**src/rtl/controle_multiciclo.sv**
```systemverilog
// Multicycle control unit: FETCH/DECODE/EXEC/MEM/WB/HALT sequencer driving an
// external register bank, instruction memory and data memory.
module controle_multiciclo #(
  parameter logic [7:0] PC_INICIAL = 8'h00
) (
  input  logic        clk,
  input  logic        clr,
  output logic [7:0]  instr_addr,
  input  logic [15:0] instr,
  output logic [3:0]  rf_rd1,
  output logic [3:0]  rf_rd2,
  input  logic [7:0]  rf_q1,
  input  logic [7:0]  rf_q2,
  output logic [3:0]  rf_wsel,
  output logic [7:0]  rf_wdata,
  output logic        rf_we,
  output logic [7:0]  mem_addr,
  output logic [7:0]  mem_wdata,
  output logic        mem_read,
  output logic        mem_write,
  input  logic [7:0]  mem_q,
  output logic        halted,
  output logic [2:0]  estado
);

  typedef enum logic [2:0] {
    S_FETCH  = 3'd0,
    S_DECODE = 3'd1,
    S_EXEC   = 3'd2,
    S_MEM    = 3'd3,
    S_WB     = 3'd4,
    S_HALT   = 3'd5
  } state_t;

  localparam logic [3:0] OP_ADD  = 4'd1;
  localparam logic [3:0] OP_SUB  = 4'd2;
  localparam logic [3:0] OP_AND  = 4'd3;
  localparam logic [3:0] OP_OR   = 4'd4;
  localparam logic [3:0] OP_LI   = 4'd5;
  localparam logic [3:0] OP_LD   = 4'd6;
  localparam logic [3:0] OP_ST   = 4'd7;
  localparam logic [3:0] OP_JMP  = 4'd8;
  localparam logic [3:0] OP_BZ   = 4'd9;
  localparam logic [3:0] OP_HALT = 4'd15;

  state_t      state_q, state_d;
  logic [7:0]  pc_q, pc_d;
  logic [15:0] ir_q, ir_d;
  logic [7:0]  res_q, res_d;

  logic [3:0] op, rd, rs, rt;
  logic [7:0] imm;

  assign op  = ir_q[15:12];
  assign rd  = ir_q[11:8];
  assign rs  = ir_q[7:4];
  assign rt  = ir_q[3:0];
  assign imm = ir_q[7:0];

  // State, PC, IR and result registers; reset clears everything at once
  always_ff @(posedge clk or negedge clr) begin
    if (!clr) begin
      state_q <= S_FETCH;
      pc_q    <= PC_INICIAL;
      ir_q    <= '0;
      res_q   <= '0;
    end else begin
      state_q <= state_d;
      pc_q    <= pc_d;
      ir_q    <= ir_d;
      res_q   <= res_d;
    end
  end

  // Next-state logic; JMP/BZ targets replace the increment done in FETCH
  always_comb begin
    state_d = state_q;
    pc_d    = pc_q;
    ir_d    = ir_q;
    res_d   = res_q;
    case (state_q)
      S_FETCH: begin
        ir_d    = instr;
        pc_d    = pc_q + 8'd1;
        state_d = S_DECODE;
      end
      S_DECODE: state_d = S_EXEC;
      S_EXEC: begin
        case (op)
          OP_ADD:  begin res_d = rf_q1 + rf_q2; state_d = S_WB; end
          OP_SUB:  begin res_d = rf_q1 - rf_q2; state_d = S_WB; end
          OP_AND:  begin res_d = rf_q1 & rf_q2; state_d = S_WB; end
          OP_OR:   begin res_d = rf_q1 | rf_q2; state_d = S_WB; end
          OP_LI:   begin res_d = imm;           state_d = S_WB; end
          OP_LD,
          OP_ST:   state_d = S_MEM;
          OP_JMP:  begin pc_d = imm; state_d = S_FETCH; end
          OP_BZ:   begin
            if (rf_q1 == 8'h00) pc_d = imm;
            state_d = S_FETCH;
          end
          OP_HALT: state_d = S_HALT;
          default: state_d = S_FETCH;
        endcase
      end
      S_MEM: begin
        if (op == OP_LD) begin
          res_d   = mem_q;
          state_d = S_WB;
        end else begin
          state_d = S_FETCH;
        end
      end
      S_WB:    state_d = S_FETCH;
      S_HALT:  state_d = S_HALT;
      default: state_d = S_FETCH;
    endcase
  end

  // Outputs decoded from state and IR; strobes and write buses are gated to
  // their own state so they read zero everywhere else (including reset)
  always_comb begin
    instr_addr = pc_q;
    rf_rd1     = (op == OP_BZ) ? rd : rs;
    rf_rd2     = rt;
    rf_we      = (state_q == S_WB);
    rf_wsel    = (state_q == S_WB) ? rd : 4'h0;
    rf_wdata   = (state_q == S_WB) ? res_q : 8'h00;
    mem_read   = (state_q == S_MEM) && (op == OP_LD);
    mem_write  = (state_q == S_MEM) && (op == OP_ST);
    mem_addr   = (state_q == S_MEM) ? rf_q1 : 8'h00;
    mem_wdata  = ((state_q == S_MEM) && (op == OP_ST)) ? rf_q2 : 8'h00;
    halted     = (state_q == S_HALT);
    estado     = state_q;
  end

endmodule

```
**config.mk**
```make
export PLATFORM = ihp-sg13g2
export DESIGN_NAME = controle_multiciclo
export DESIGN_NICKNAME = d
export VERILOG_FILES = /design/src/rtl/controle_multiciclo.sv
export SDC_FILE = /design/constraint.sdc
export NUM_CORES = 1
export LEC_CHECK = 0
export ABC_AREA = 1
export BUFFER_PORTS_ARGS = -buffer_cell sg13g2_buf_4
export CAP_MARGIN = 20
export CELL_PAD_IN_SITES_DETAIL_PLACEMENT = 1
export CELL_PAD_IN_SITES_GLOBAL_PLACEMENT = 2
export CORE_UTILIZATION = 30
export DETAILED_ROUTE_END_ITERATION = 10
export PLACE_DENSITY_LB_ADDON = 0.1
export SYNTH_ARGS = -nofsm -noshare
export SYNTH_HDL_FRONTEND = slang
export SYNTH_SLANG_ARGS = --single-unit
```
**constraint.sdc**
```tcl
create_clock -name clk -period 1.7 [get_ports clk]
set_input_delay 0.17 -clock clk [delete_from_list [all_inputs] [get_ports clk]]
set_output_delay 0.17 -clock clk [all_outputs]
set_load 0.02 [all_outputs]
```
Yosys cells after proc, flatten, opt, wreduce, memory -nomap -nowiden
Index checks and enable logic that the tools add are counted.
{ "classes": {"n_addsub": 3, "n_bitwise": 2, "eq_ne": 19, "reduce_logical": 10, "muxes": 14} }
{ "op_table": {"columns": ["operator", "count"], "rows": [
  ["$pmux 8 s2", 3],
  ["$mux 8", 5],
  ["$pmux 8 s5", 1],
  ["$eq 4x3->1 const B", 4],
  ["$pmux 3 s5", 1],
  ["$eq 4x4->1 const B", 3],
  ["$pmux 3 s3", 1],
  ["$add 8x1->8 const B", 1],
  ["$add 8x8->8", 1],
  ["$and 8x8->8", 1],
  ["$eq 4x2->1 const B", 2],
  ["$logic_not 8->1", 1],
  ["$mux 4", 2],
  ["$or 8x8->8", 1],
  ["$sub 8x8->8", 1],
  ["$eq 3x2->1 const B", 2],
  ["$eq 3x3->1 const B", 2],
  ["$ne 6x1->1 const B", 1],
  ["$reduce_and 3->1", 2],
  ["$reduce_or 5->1", 1],
  ["$eq 4x1->1 const B", 1],
  ["$reduce_bool 2->1", 2],
  ["$eq 3x1->1 const B", 1],
  ["$logic_not 3->1", 1],
  ["other kinds (6)", 7]
]} }
{ "totals": {"reg_bits": 35, "elab_cells": 52, "inputBits": 42} }

Longest topological paths before layout
Gate-level depths: netlist of the first run.
{ "logic_depth": {"ltp_word": 4, "mapped_depth": 21, "ltp_nobuf": 21} }

Worst setup path after synthesis of the first run
No wires, ideal clock.
{ "synth_path": {"path_kind": "flip-flop to flip-flop", "from": "register ir_q[13]", "to": "register res_q[6]", "required_time_ns": 1.572, "path_buffers": 0, "stages_incl_launch_ff": 19, "period_less_slack_ns": 1.472, "arrival_ns": 1.344, "path_slack_ns": 0.228, "setup_time_ns": 0.128, "path_cell_list": "dfrbpq_1 > inv_4 > nor2_2 > nand2_2 > nand3_1 > nand3_1 > a21oi_2 > nand2_2 > nand3_1 > nand2_2 > nand2_2 > nand2_2 > nand2_2 > nand2_2 > nand2_2 > nand2_1 > o21ai_1 > nand3_1 > o21ai_1"} }
{ "synth_between": {"elab_chain_len": 3} }
{ "synth_lines": {"columns": ["element", "line", "text"], "rows": [
  ["start: declaration", "48", "logic [15:0] ir_q, ir_d;"],
  ["start signal: assignment", "70", "ir_q <= ir_d;"],
  ["$eq 4x3->1, or another cell as far along", "89", "case (op)"],
  ["$pmux 8 s5, or another cell as far along", "89", null],
  ["$pmux 8 s2 or $reduce_and 3->1 (tied branches)", null, null],
  ["end signal: assignment", "71", "res_q <= res_d;"],
  ["end: declaration", "49", "logic [7:0] res_q, res_d;"]
]} }
Several ways; a longest one is shown, not always the timed one.
A chain may end at the register's enable or synchronous reset.

Worst setup path in the final report of the first run
{ "layout_path": {"from": "register ir_q[13]", "to": "register res_q[7]"} }
Same word-level chain as after synthesis.

==> impl_summary.md, run 1 <==
Timing
The number of endpoints with negative hold slack in the final report is 0. For the pin with the worst max-slew slack, the measured transition is 0.334 ns. The minimum clock period is around 1.6 ns.

The total of endpoints with negative setup slack in the final report is 0. The number of slew-limit violations in the final report is 0. The clock skew is about 0.0049 ns. The worst pin sits at a relative slew slack of 0.867.

The share of the clock period used by the worst path after layout is 0.951. The max-fanout violation count was 0. Setup repair after global routing could not meet its margin everywhere. Derived from the worst setup path, the maximum achievable clock frequency is 619 MHz.

Pwr
The largest vdd supply drop is 14.6 mV. In this run the static leakage power is about 500 nW. The share of total power dissipated in sequential elements is 0.439. Cell internal power was estimated by the tool at 0.00276 W. The switching share of total power is 0.361. Power comes to roughly 0.0043 W. The clock network fraction of design power is 0.095. Summed over all nets, the switching power comes to 0.00156 W. The combinational share of power is 0.466.

Power spread over the standard cell area amounts to 712 mW/mm^2.

Floorplanning
The die covers between 0.02 and 0.025 sq mm. The width of the chip is 157 um. In this run the core area contains 31 standard-cell rows. The chip height is 157 um. During tapcell insertion the tool placed 0 well taps. The core region is 0.0142 sq mm. The effective utilization at floorplan is 0.313.

The I/O pin total is 93.

Detailed routing
The number of remaining DRC errors is 0. Dividing the detail-routed wire length by the instance count gives approximately 27 um. Once detail routing completed, the nets flagged for antenna violations numbered 0.

The first routing iteration left 75 violations. The number of vias in the routed layout is 2,560. The first detailed-routing pass ran for 4 iterations. Wires add up to 12.9 mm. The average vias per placed instance is 5.40.

Clock tree
The clock passes through at most 2 buffers. For this design, the sink count on the clock tree is 35. For the worst-skew pair, the clock arrives at the later sink with an insertion delay of 0.22 ns.

The count of hold-fix buffers inserted at cts is 0. CTS placed an instance of buf_4 at the clock tree root. The clock transition at the registers of the reported paths is approximately 0.04 ns.

The number of buffers created by CTS is 9. The clock tree from TritonCTS is built. The clock tree synthesis step divided the H-tree into 3 levels.

Global routing
The via count of the first global-routing pass came to 2,781. Entering global routing, the biggest net connects 9 pins. The number of antenna violations at the first check in global routing was 0. The leftover overflow at the end of global routing is 0. The global-route wire length before repair is 19.5 mm.

In the global route stage, overall resource usage came out at 0.0719.

Worst setup path
The data required time at the worst endpoint is 1.81 ns. The critical path arrival is roughly 1.7 ns. The critical path runs through a total of 16 cells. The worst reg2reg path depth is 16.

The family of cells with the greatest summed delay on the critical path is simple AND/OR/NAND/NOR gates. The endpoint of the worst register-to-register path is res_q[7]$_DFFE_PN0P_. STA classifies the critical path endpoint as a register. STA classifies the critical path startpoint as a register. The worst setup path category is register to register. The number of buffers and inverters on the critical path is 3. The largest stage delay on the critical path is 0.20 ns. The signal on the critical path passes through inv_4, nor2_2, nand2_2, buf_2, o21ai_1, inv_1, a21oi_2, a21o_1, xnor2_1, xnor2_1, nand2_2, nand3_1, nand3_1, nand2_1, nand2_1, nand2_1.

The slowest cell on the critical path is dfrbpq_2. The startpoint identified for the worst register-to-register timing path is ir_q[13]$_DFFE_PN0P_. The worst-path maximum fanout is 5. The cell type with the highest occurrence count on the critical path is nand2_1. The worst register-to-register path has a setup slack of 0.08 ns.

Layout
The final instance area is between 0.006 and 0.007 sq mm. Of the cells placed in the final design, the portion with a size suffix greater than 1 is 0.270. The net count of the finished layout is 513.

0 antenna diodes ended up in the layout. The area added between synthesis and finish is 36.0%.

Place
Routability-driven placement finished with a final weighted congestion of 0.484. Input and output buffers added on the ports amount to between 90 and 100. Detailed placement ended at an HPWL of around 11 mm. The placed instances occupy a cell area of 0.00586 sq mm.

Logic synthesis
The number of synthesis warnings is 1. Each instance of the synthesized netlist takes up on average 12.6 sq um. The number of cells produced by synthesis is 355.

Synthesis inferred 35 register bits. In the synthesized netlist the dominant register cell turns out to be dfrbpq_1. The number of nets in the synthesized netlist is 397. In this run the cell area of the synthesized design comes to around 0.0045 sq mm. In this run, distinct cell masters in the synthesized netlist total 28. The register area share after synthesis is 0.384.

Outcome
The run finished with clean final reports.

Worst hold path
The hold path endpoint is ir_q[2]$_DFFE_PN0P_. The type of the tightest min-delay check is input pin to register. The startpoint identified for the worst hold timing path is instr[2]. The worst hold path was traced through 3 stages.

Run
Max-cap violations in this run came to 0.
layer usage:
layer   track usage  wire length, um  part of all wire
Metal2        0.178             7150              0.56
Metal3        0.116             5660              0.44
Metal5            0                0                 0
Metal4            0               36            0.0028
tightest hold or removal path: stages:
cell and delay, ns:
buf_4 0.06, nor2_1 0.06, a21oi_1 0.03
cell type report:
| cell class | instances | area, sq um |
|---|---|---|
| Sequential cell | 35 | 1720 |
| Inverter | 56 | 316 |
| Clock inverter | 5 | 27.2 |
| Timing Repair Buffer | 118 | 1530 |
| Multi-Input combinational cell | 251 | 2350 |
| Fill cell | 1068 | 8160 |
| Clock buffer | 9 | 131 |
synth_stat cells (2+ instances only):
cell       n  area, sq um
a21o_1     3         38.1
a21oi_1   25          227
a21oi_2    2         29.0
a221oi_1   2         29.0
a22oi_1    7         75.9
buf_1     11         79.8
dfrbpq_1  35         1710
inv_1     54          294
mux2_1     9          163
nand2_1   40          290
nand2_2   12          131
nand2b_1   9         81.6
nand3_1   18          163
nand3b_1   2         25.4
nand4_1    6         65.3
nor2_1    56          406
nor2_2     2         21.8
nor2b_1    6         54.4
nor3_1     5         45.4
o21ai_1   35          318
xnor2_1    9          131
worst max-delay path by stage:
stage / start / end / slack, ns
finish: ir_q[13]$_DFFE_PN0P_ / res_q[7]$_DFFE_PN0P_ / 0.08
global route: ir_q[13]$_DFFE_PN0P_ / res_q[7]$_DFFE_PN0P_ / -0.07
CTS: estado[0]$_DFF_PN0_ / mem_wdata[0] / 0.01
detailed placement: rf_q2[1] / res_q[7]$_DFFE_PN0P_ / 0.04
global placement: ir_q[13]$_DFFE_PN0P_ / res_q[7]$_DFFE_PN0P_ / 0.11
floorplan: ir_q[13]$_DFFE_PN0P_ / res_q[6]$_DFFE_PN0P_ / 0.23
power by group through the flow:
stage	registers, W	clock network [W]	logic (W)
after floorplan	0.00191	0	0.00116
after CTS	0.00191	0.000425	0.00203
after global placement	0.00191	0	0.00199
after detailed placement	0.00192	0	0.00201
after global routing	0.00195	0.000465	0.00225
final	0.00190	0.000410	0.00201
placed cells by master, fill, tap and decap left out, types with 3 or more instances in the layout:
| cell | instances |
|---|---|
| mux2_1 | 9 |
| buf_4 | 101 |
| inv_1 | 57 |
| a22oi_1 | 7 |
| nand2_1 | 39 |
| nor2b_1 | 6 |
| a21oi_1 | 25 |
| buf_1 | 23 |
| nand2_2 | 13 |
| nor3_1 | 4 |
| buf_2 | 3 |
| dfrbpq_1 | 34 |
| inv_2 | 3 |
| xnor2_1 | 9 |
| o21ai_1 | 35 |
| a21o_1 | 3 |
| nand4_1 | 6 |
| nor2_1 | 56 |
| nand3_1 | 18 |
| nand2b_1 | 8 |
metrics by stage:
stage	TNS (ns)	hold WS [ns]	utilization	std cells	setup slack (ns)
2_1_floorplan	0	0.267	-	355	0.228
3_3_place_gp	0	0.284	0.411	456	0.109
3_5_place_dp	0	0.288	0.411	456	0.0431
4_1_cts	0	0.113	0.423	470	0.0110
5_1_grt	-0.163	0.0901	0.426	474	-0.0729
6_report	0	0.121	0.426	474	0.0840
logic make-up (layout without fill, tap and decap cells):
logic type / count (synthesis) / count (layout) / synth area share
compound gates: 74 / 74 / 0.161
xor+xnor: 10 / 10 / 0.0325
buf+inv: 69 / 188 / 0.0932
flops: 35 / 35 / 0.384
mux: 9 / 9 / 0.0366
simple gates: 158 / 158 / 0.293
flip-flops by register name, indices dropped and copies added, names as in the netlist:
register    count
res_q           8
ir_q           16
instr_addr      8
estado          3
timing repair:
item	in CTS	in global routing
endpoints found under the setup margin	8	12
gates resized for setup	1	6
pin swaps	0	10
setup buffers	0	4
No activity file was read; power rests on OpenSTA's default activity.
==> run 2: changes to the inputs <==
--- a/config.mk
+++ b/config.mk
@@ -12,7 +12,9 @@
 export CELL_PAD_IN_SITES_GLOBAL_PLACEMENT = 2
 export CORE_UTILIZATION = 30
 export DETAILED_ROUTE_END_ITERATION = 10
+export MAX_ROUTING_LAYER = Metal4
 export PLACE_DENSITY_LB_ADDON = 0.1
 export SYNTH_ARGS = -nofsm -noshare
 export SYNTH_HDL_FRONTEND = slang
 export SYNTH_SLANG_ARGS = --single-unit
+export TNS_END_PERCENT = 30
==> impl_summary.md, run 2 (same netlist as run 1, synthesis figures left out) <==
Clock tree
The number of buffers created by CTS was 9 (unchanged). The clock transition at the registers of the reported paths is 0.04 ns (about the same). The maximum number of buffers from clock root to sink was 2 (unchanged). The number of levels in the clock H-tree is 3 (unchanged). The count of hold-fix buffers inserted at cts is 0 (unchanged).

The number of clock sinks came to 35 (unchanged). The tree is rooted in a buf_4. The insertion delay of the later-clocked pin in the worst-skew pair came to 0.23 ns (about the same).

TritonCTS built the clock tree.

Global routing
The leftover overflow at the end of global routing is 0 (unchanged). The via count of the first global-routing pass was 2,800 (+0.68%). The number of antenna violations at the first check in global routing was 0 (unchanged). The combined global-route utilization of all metal layers came to 0.0995 (+0.0276). The largest net degree at the start of global routing came to 9 (unchanged).

The global-route wire length before repair was 19.5 mm (+0.29%).

Detailed routing
The total length of routed Metal4 wires is 104 um (+190%). The average vias per placed instance was 5.37 (-0.62%). The number of vias in the routed layout is 2,544 (-0.63%). The first-pass iteration count of the detailed router came to 4 (unchanged). The total length of routed wires is 12.9 mm (+0.28%). The detail-routed net length per standard cell is 27.2 um (+0.28%).

The first-iteration detailed-routing DRC count came to 115 (+53%). The detailed-routing wirelength on Metal2 is 7.15 mm (about the same). The number of remaining DRC errors is 0 (unchanged). The remaining number of nets flagged by the antenna check after routing came to 0 (unchanged). The Metal3 wirelength from detailed routing is 5.64 mm (-0.49%).

Timing
The number of endpoints with negative hold slack in the final report is 0 (unchanged). The minimum clock period is 1.61 ns (-0.00140 ns). The number of slew-limit violations in the final report is 0 (unchanged).

The clock skew is 0.00570 ns (+0.000822 ns). The tightest slew margin relative to the limit is 0.869 (+0.00196). The total of endpoints with negative setup slack in the final report came to 0 (unchanged). The transition at the pin with the smallest max-transition slack is 0.329 ns (-0.00490 ns).

Setup repair after global routing could not meet its margin everywhere. The share of the clock period used by the worst path after layout is 0.950 (about the same). The max-fanout violation count is 0 (unchanged). The maximum frequency from static timing analysis is 619 MHz (about the same).

Worst setup path
The data required time at the worst endpoint is 1.81 ns (about the same). In this run the critical register-to-register path is launched from ir_q[13]$_DFFE_PN0P_. The critical path arrival was 1.73 ns (about the same).

STA classifies the critical path startpoint as a register. The worst-path maximum fanout is 5 (unchanged). The worst reg2reg path depth was 16 (unchanged). Tracing the worst setup path back leads to its startpoint at ir_q[13]$_DFFE_PN0P_. The kind of end point of the critical path is a register.

The critical path is of the register to register type.

Layout
The flip-flop count of the largest register after layout is 16 (unchanged). The final net count came to 513 (unchanged). The register bank with the most flops is ir_q. The final antenna diode count is 0 (unchanged). The number of cells in the finished layout apart from fillers was 474 (unchanged). The core occupancy in the finished layout is 0.426 (unchanged). The library cell used most frequently in the layout, excluding fill and tap cells, is buf_4. The area added between synthesis and finish is 36.0% (unchanged). The ratio of cells with drive above 1 in the final layout was 0.270 (unchanged). In the layout the commonest cells are buf_4, inv_1, nor2_1, nand2_1, o21ai_1.

Pwr
The largest vdd supply drop is 14.6 mV (-0.10%). The total power per unit cell area is 712 mW/mm^2 (about the same). The standby leakage power came to 503 nW (unchanged).

Place
The instance count after placement with tap cells included is 456 (unchanged). The number of buffer cells added on primary ports is 92 (unchanged). The detailed placement HPWL is 10.9 mm (unchanged). The placer's final routability congestion estimate was 0.598 (+24%).

Floorplanning
The chip height was 157 um (unchanged). The effective utilization at floorplan was 0.313 (unchanged). The tap cell instance count is 0 (unchanged). The I/O pin total is 93 (unchanged). The cell row count was 31 (unchanged). The overall die area was 0.0246 sq mm (unchanged). The width of the chip came to 157 um (unchanged).

The core footprint is 0.0142 sq mm (unchanged).

Outcome
The flow ran to the end, and the final reports show no timing, DRC or antenna violations.

Worst hold path
The min-delay analysis places its worst path in the category input pin to register. The cell depth of the worst hold path is 3 (unchanged). The worst min-delay path startpoint is instr[2].

Run
The max-capacitance violation count is 0 (unchanged).
## run 2: cell counts in the layout (fill, tap and decap cells not counted)
Identical to the previous run, type by type.
## run 2: path summary, 6_finish.rpt
| path | end | slack [ns] |
|---|---|---|
| max | res_q[7]$_DFFE_PN0P_ | 0.09 |
| max reg2reg | res_q[7]$_DFFE_PN0P_ | 0.09 |
| min in group asynchronous | ir_q[10]$_DFFE_PN0P_ | 0.14 |
| min | ir_q[2]$_DFFE_PN0P_ | 0.12 |
| max in group asynchronous | res_q[4]$_DFFE_PN0P_ | 1.09 |
| min reg2reg | res_q[2]$_DFFE_PN0P_ | 0.30 |
## run 2: final cells by class
cell class	instances	area [sq um]
Clock buffer	9	131
Clock inverter	5	27.2
Fill cell	1068	8160
Inverter	56	316
Multi-Input combinational cell	251	2350
Sequential cell	35	1720
Timing Repair Buffer	118	1530
## run 2: stage by stage
step / hold slack [ns] / cell area [sq um] / setup TNS, ns / setup slack [ns] / total power, W
finish: 0.120 / 6070 / 0 / 0.0854 / 0.00432
global route: 0.0944 / 6070 / -0.163 / -0.0729 / 0.00466
CTS: 0.113 / 6010 / 0 / 0.0110 / 0.00436
detailed placement: 0.288 / 5860 / 0 / 0.0431 / 0.00393
global placement: 0.284 / 5860 / 0 / 0.109 / 0.00390
floorplan: 0.267 / 4460 / 0 / 0.228 / 0.00307
## run 2: metal layers
| metal | vias to the layer above | share of wire | GRT usage |
|---|---|---|---|
| Metal5 | - | 0 | - |
| Metal4 | 0 | 0.0081 | 0 |
| Metal3 | 12 | 0.44 | 0.115 |
| Metal2 | 1125 | 0.55 | 0.179 |
| Metal1 | 1407 | - | - |
## run 2: repair_timing
item                                    CTS  global route
resized for setup                         1             6
cloned                                    0             0
pin swaps                                 0            10
setup buffers                             0             4
endpoints found under the setup margin    8            12
## run 2: power breakdown
part	total [W]	switching [W]	internal, W
clock	0.000412	0.000209	0.000203
sequential	0.00190	0.000206	0.00169
combinational	0.00201	0.00115	0.000866
## run 2: critical path, stage by stage (launching register included)
cell and delay (ns):
dfrbpq_2 0.20, inv_4 0.03, nor2_2 0.07, nand2_2 0.11, buf_2 0.11, o21ai_1 0.06
inv_1 0.07, a21oi_2 0.09, a21o_1 0.14, xnor2_1 0.13, xnor2_1 0.15, nand2_2 0.09
nand3_1 0.06, nand3_1 0.07, nand2_1 0.05, nand2_1 0.05, nand2_1 0.03
==> run 3: changes to the inputs <==
--- a/config.mk
+++ b/config.mk
@@ -13,7 +13,7 @@
 export CORE_UTILIZATION = 30
 export DETAILED_ROUTE_END_ITERATION = 10
 export MAX_ROUTING_LAYER = Metal4
-export PLACE_DENSITY_LB_ADDON = 0.1
+export PLACE_DENSITY = 0.86
 export SYNTH_ARGS = -nofsm -noshare
 export SYNTH_HDL_FRONTEND = slang
 export SYNTH_SLANG_ARGS = --single-unit
==> impl_summary.md, run 3 (same netlist as run 1, synthesis figures left out) <==
Clock tree
The clock transition at the registers of the reported paths is 0.04 ns (about the same). The clock tree from TritonCTS is built. The insertion delay of the later-clocked pin in the worst-skew pair came to 0.23 ns (about the same).

The maximum number of buffers from clock root to sink is 2 (unchanged). The number of clock sinks is 35 (unchanged). The number of levels in the clock H-tree came to 3 (unchanged). The cell sitting at the root of the clock tree is a buf_4. The number of buffers created by CTS is 9 (unchanged).

Place
The detailed placement HPWL came to 11.0 mm (+1.2%). The placer's final routability congestion estimate is 0.601 (+0.40%). The setup slack at placement is 0.0331 ns (-0.0100 ns). The number of buffer cells added on primary ports is 92 (unchanged).

The total cell area at the placement stage is 0.00586 sq mm (about the same).

Global routing
The global-route wire length before repair is 19.9 mm (+1.6%). The combined global-route utilization of all metal layers was 0.101 (+0.00169). The via count of the first global-routing pass is 2,869 (+2.5%).

The leftover overflow at the end of global routing is 0 (unchanged). The number of antenna violations at the first check in global routing is 0 (unchanged). The largest net degree at the start of global routing is 9 (unchanged).

Timing
The max-fanout violation count is 0 (unchanged). The clock skew is 0.00380 ns (-0.00191 ns). The share of the clock period used by the worst path after layout is 0.982 (+0.0324).

The total of endpoints with negative setup slack in the final report was 0 (unchanged). The number of endpoints with negative hold slack in the final report is 0 (unchanged). The transition at the pin with the smallest max-transition slack is 0.328 ns (-0.00122 ns). The minimum clock period is 1.67 ns (+0.0550 ns). The setup slack of the critical path after layout is 0.0303 ns (-0.0550 ns). The maximum frequency from static timing analysis is 599 MHz (-3.3%). The number of slew-limit violations in the final report is 0 (unchanged). Setup repair after global routing could not meet its margin everywhere. The tightest slew margin relative to the limit is 0.869 (about the same).

Worst hold path
The type of the tightest min-delay check is input pin to register.

Pwr
The switching share of total power was 0.361 (-0.000565). The largest vdd supply drop came to 9.23 mV (-37%). The design internal power is 0.00277 W (+0.37%). The register share of total power came to 0.438 (about the same).

The standby leakage power is 498 nW (-0.97%). The power consumption is 0.00433 W (+0.28%). The net switching power figure came to 0.00156 W (+0.13%). The total power per unit cell area is 710 mW/mm^2 (-0.22%).

The combinational share of power is 0.470 (+0.004). The clock network fraction of design power is 0.092 (-0.003).

Layout
The top cell types in the final layout, fill and taps aside, are buf_4, inv_1, nor2_1, nand2_1, o21ai_1. The final net count is 518 (+0.97%). The flip-flop count of the largest register after layout is 16 (unchanged). The library cell used most frequently in the layout, excluding fill and tap cells, is buf_4. The ratio of cells with drive above 1 in the final layout came to 0.257 (-0.0133). The core occupancy in the finished layout was 0.428 (+0.00217). The final antenna diode count came to 0 (unchanged). The final instance area is 0.00610 sq mm (+0.51%). Ranked by flip-flop count, first place goes to ir_q.

The area added between synthesis and finish is 36.7%.

Detailed routing
The Metal3 wirelength from detailed routing was 5.24 mm (-7.1%). The detailed-routing wirelength on Metal2 came to 7.62 mm (+6.6%). The total length of routed wires is 13.0 mm (+1.0%). The total length of routed Metal4 wires is 165 um (+59%). The remaining number of nets flagged by the antenna check after routing is 0 (unchanged). The detail-routed net length per standard cell is 27.2 um (about the same). The number of remaining DRC errors is 0 (unchanged). The average vias per placed instance was 5.64 (+5.1%). The first-pass iteration count of the detailed router is 4 (unchanged). The first-iteration detailed-routing DRC count is 174 (+51%).

The number of vias in the routed layout came to 2,701 (+6.2%).

Floorplanning
The effective utilization at floorplan came to 0.313 (unchanged). The core footprint is 0.0142 sq mm (unchanged). The I/O pin total is 93 (unchanged). The chip height was 157 um (unchanged). The cell row count is 31 (unchanged). The overall die area is 0.0246 sq mm (unchanged). The width of the chip is 157 um (unchanged).

The tap cell instance count is 0 (unchanged).

Worst setup path
The critical path is of the register to register type. The worst setup path is captured at a register. The number of buffers and inverters on the critical path is 2 (-1).

The critical path arrival is 1.79 ns (+0.06 ns). Among the stages of the critical path, the cell type that occurs most often is nand2_2. The largest individual stage delay along the critical path comes from the cell dfrbpq_2.

The worst setup path is launched from a register. The largest stage delay on the critical path came to 0.20 ns (about the same). The critical path goes through inv_4, nor2_2, nand2_2, buf_8, nand2_2, xnor2_1, xnor2_1, nand3_1, nand2_2, nand2_2, nand2_2, nand2_2, nand2_2, nand2_2, nand2_2, nand2_2, nand3_1, nand2_1, nand2_1, nand2_1. Grouping stages by cell kind, the critical path spends the most delay in simple AND/OR/NAND/NOR gates. The data required time at the worst endpoint came to 1.82 ns (about the same).

The worst-path maximum fanout is 4 (-1).

Outcome
The run finished with clean final reports.

Run
The max-capacitance violation count came to 0 (unchanged).
-- run 3: changes by cell type in the layout (fill, tap and decap cells not counted), sizes merged --
cell,before,now
buf,127,132
-- run 3: worst reg2reg max path, delay by kind of cell, from the launching register on --
family / cells / stage delay (ns)
xor gates and xnor gates: 2 / 0.25
buffers and inverters: 2 / 0.14
DFF: 1 / 0.20
and+or+nand+nor: 16 / 0.97
-- run 3: layer usage --
metal	track usage	up-vias	part of all wire
Metal5	-	-	0
Metal4	0	0	0.013
Metal3	0.106	28	0.40
Metal2	0.196	1247	0.59
Metal1	-	1426	-
-- run 3: through the flow --
| stage | hold slack (ns) | setup TNS [ns] | instances |
|---|---|---|---|
| after global placement | 0.282 | 0 | 457 |
| after global routing | 0.0806 | -0.227 | 479 |
| after floorplan | 0.267 | 0 | 355 |
| final | 0.112 | 0 | 479 |
| after CTS | 0.0998 | 0 | 471 |
| after detailed placement | 0.288 | 0 | 457 |
-- run 3: final timing paths --
check | from | slack [ns] | to | depth (start not counted)
worst max register to register | ir_q[13]$_DFFE_PN0P_ | 0.03 | res_q[7]$_DFFE_PN0P_ | 20
min in group asynchronous | clr | 0.14 | instr_addr[5]$_DFFE_PN0P_ | 1
max in group asynchronous | clr | 1.08 | res_q[2]$_DFFE_PN0P_ | 3
worst max-delay path | ir_q[13]$_DFFE_PN0P_ | 0.03 | res_q[7]$_DFFE_PN0P_ | 20
worst min register to register | res_q[7]$_DFFE_PN0P_ | 0.30 | res_q[7]$_DFFE_PN0P_ | 2
worst min-delay path | instr[11] | 0.11 | ir_q[11]$_DFFE_PN0P_ | 3
-- run 3: layout make-up --
type                    count  area [sq um]
repair buffers            123          1580
flip-flops and latches     35          1720
fillers                  1078          8130
clock inverters             5          27.2
multi-input cells         251          2330
inverters                  56           314
clock buffers               9           131
-- run 3: timing repair --
item	CTS	global route
hold buffers	0	0
resized for setup	0	3
endpoints found under the setup margin	0	12
endpoints found under the hold margin	0	0
setup buffers	0	8
-- run 3: power groups by stage --
stage,clock [W],sequential [W],combinational [W]
floorplan,0,0.00191,0.00116
global placement,0,0.00191,0.00197
detailed placement,0,0.00191,0.00201
CTS,0.000411,0.00190,0.00202
global route,0.000448,0.00194,0.00227
finish,0.000397,0.00190,0.00204
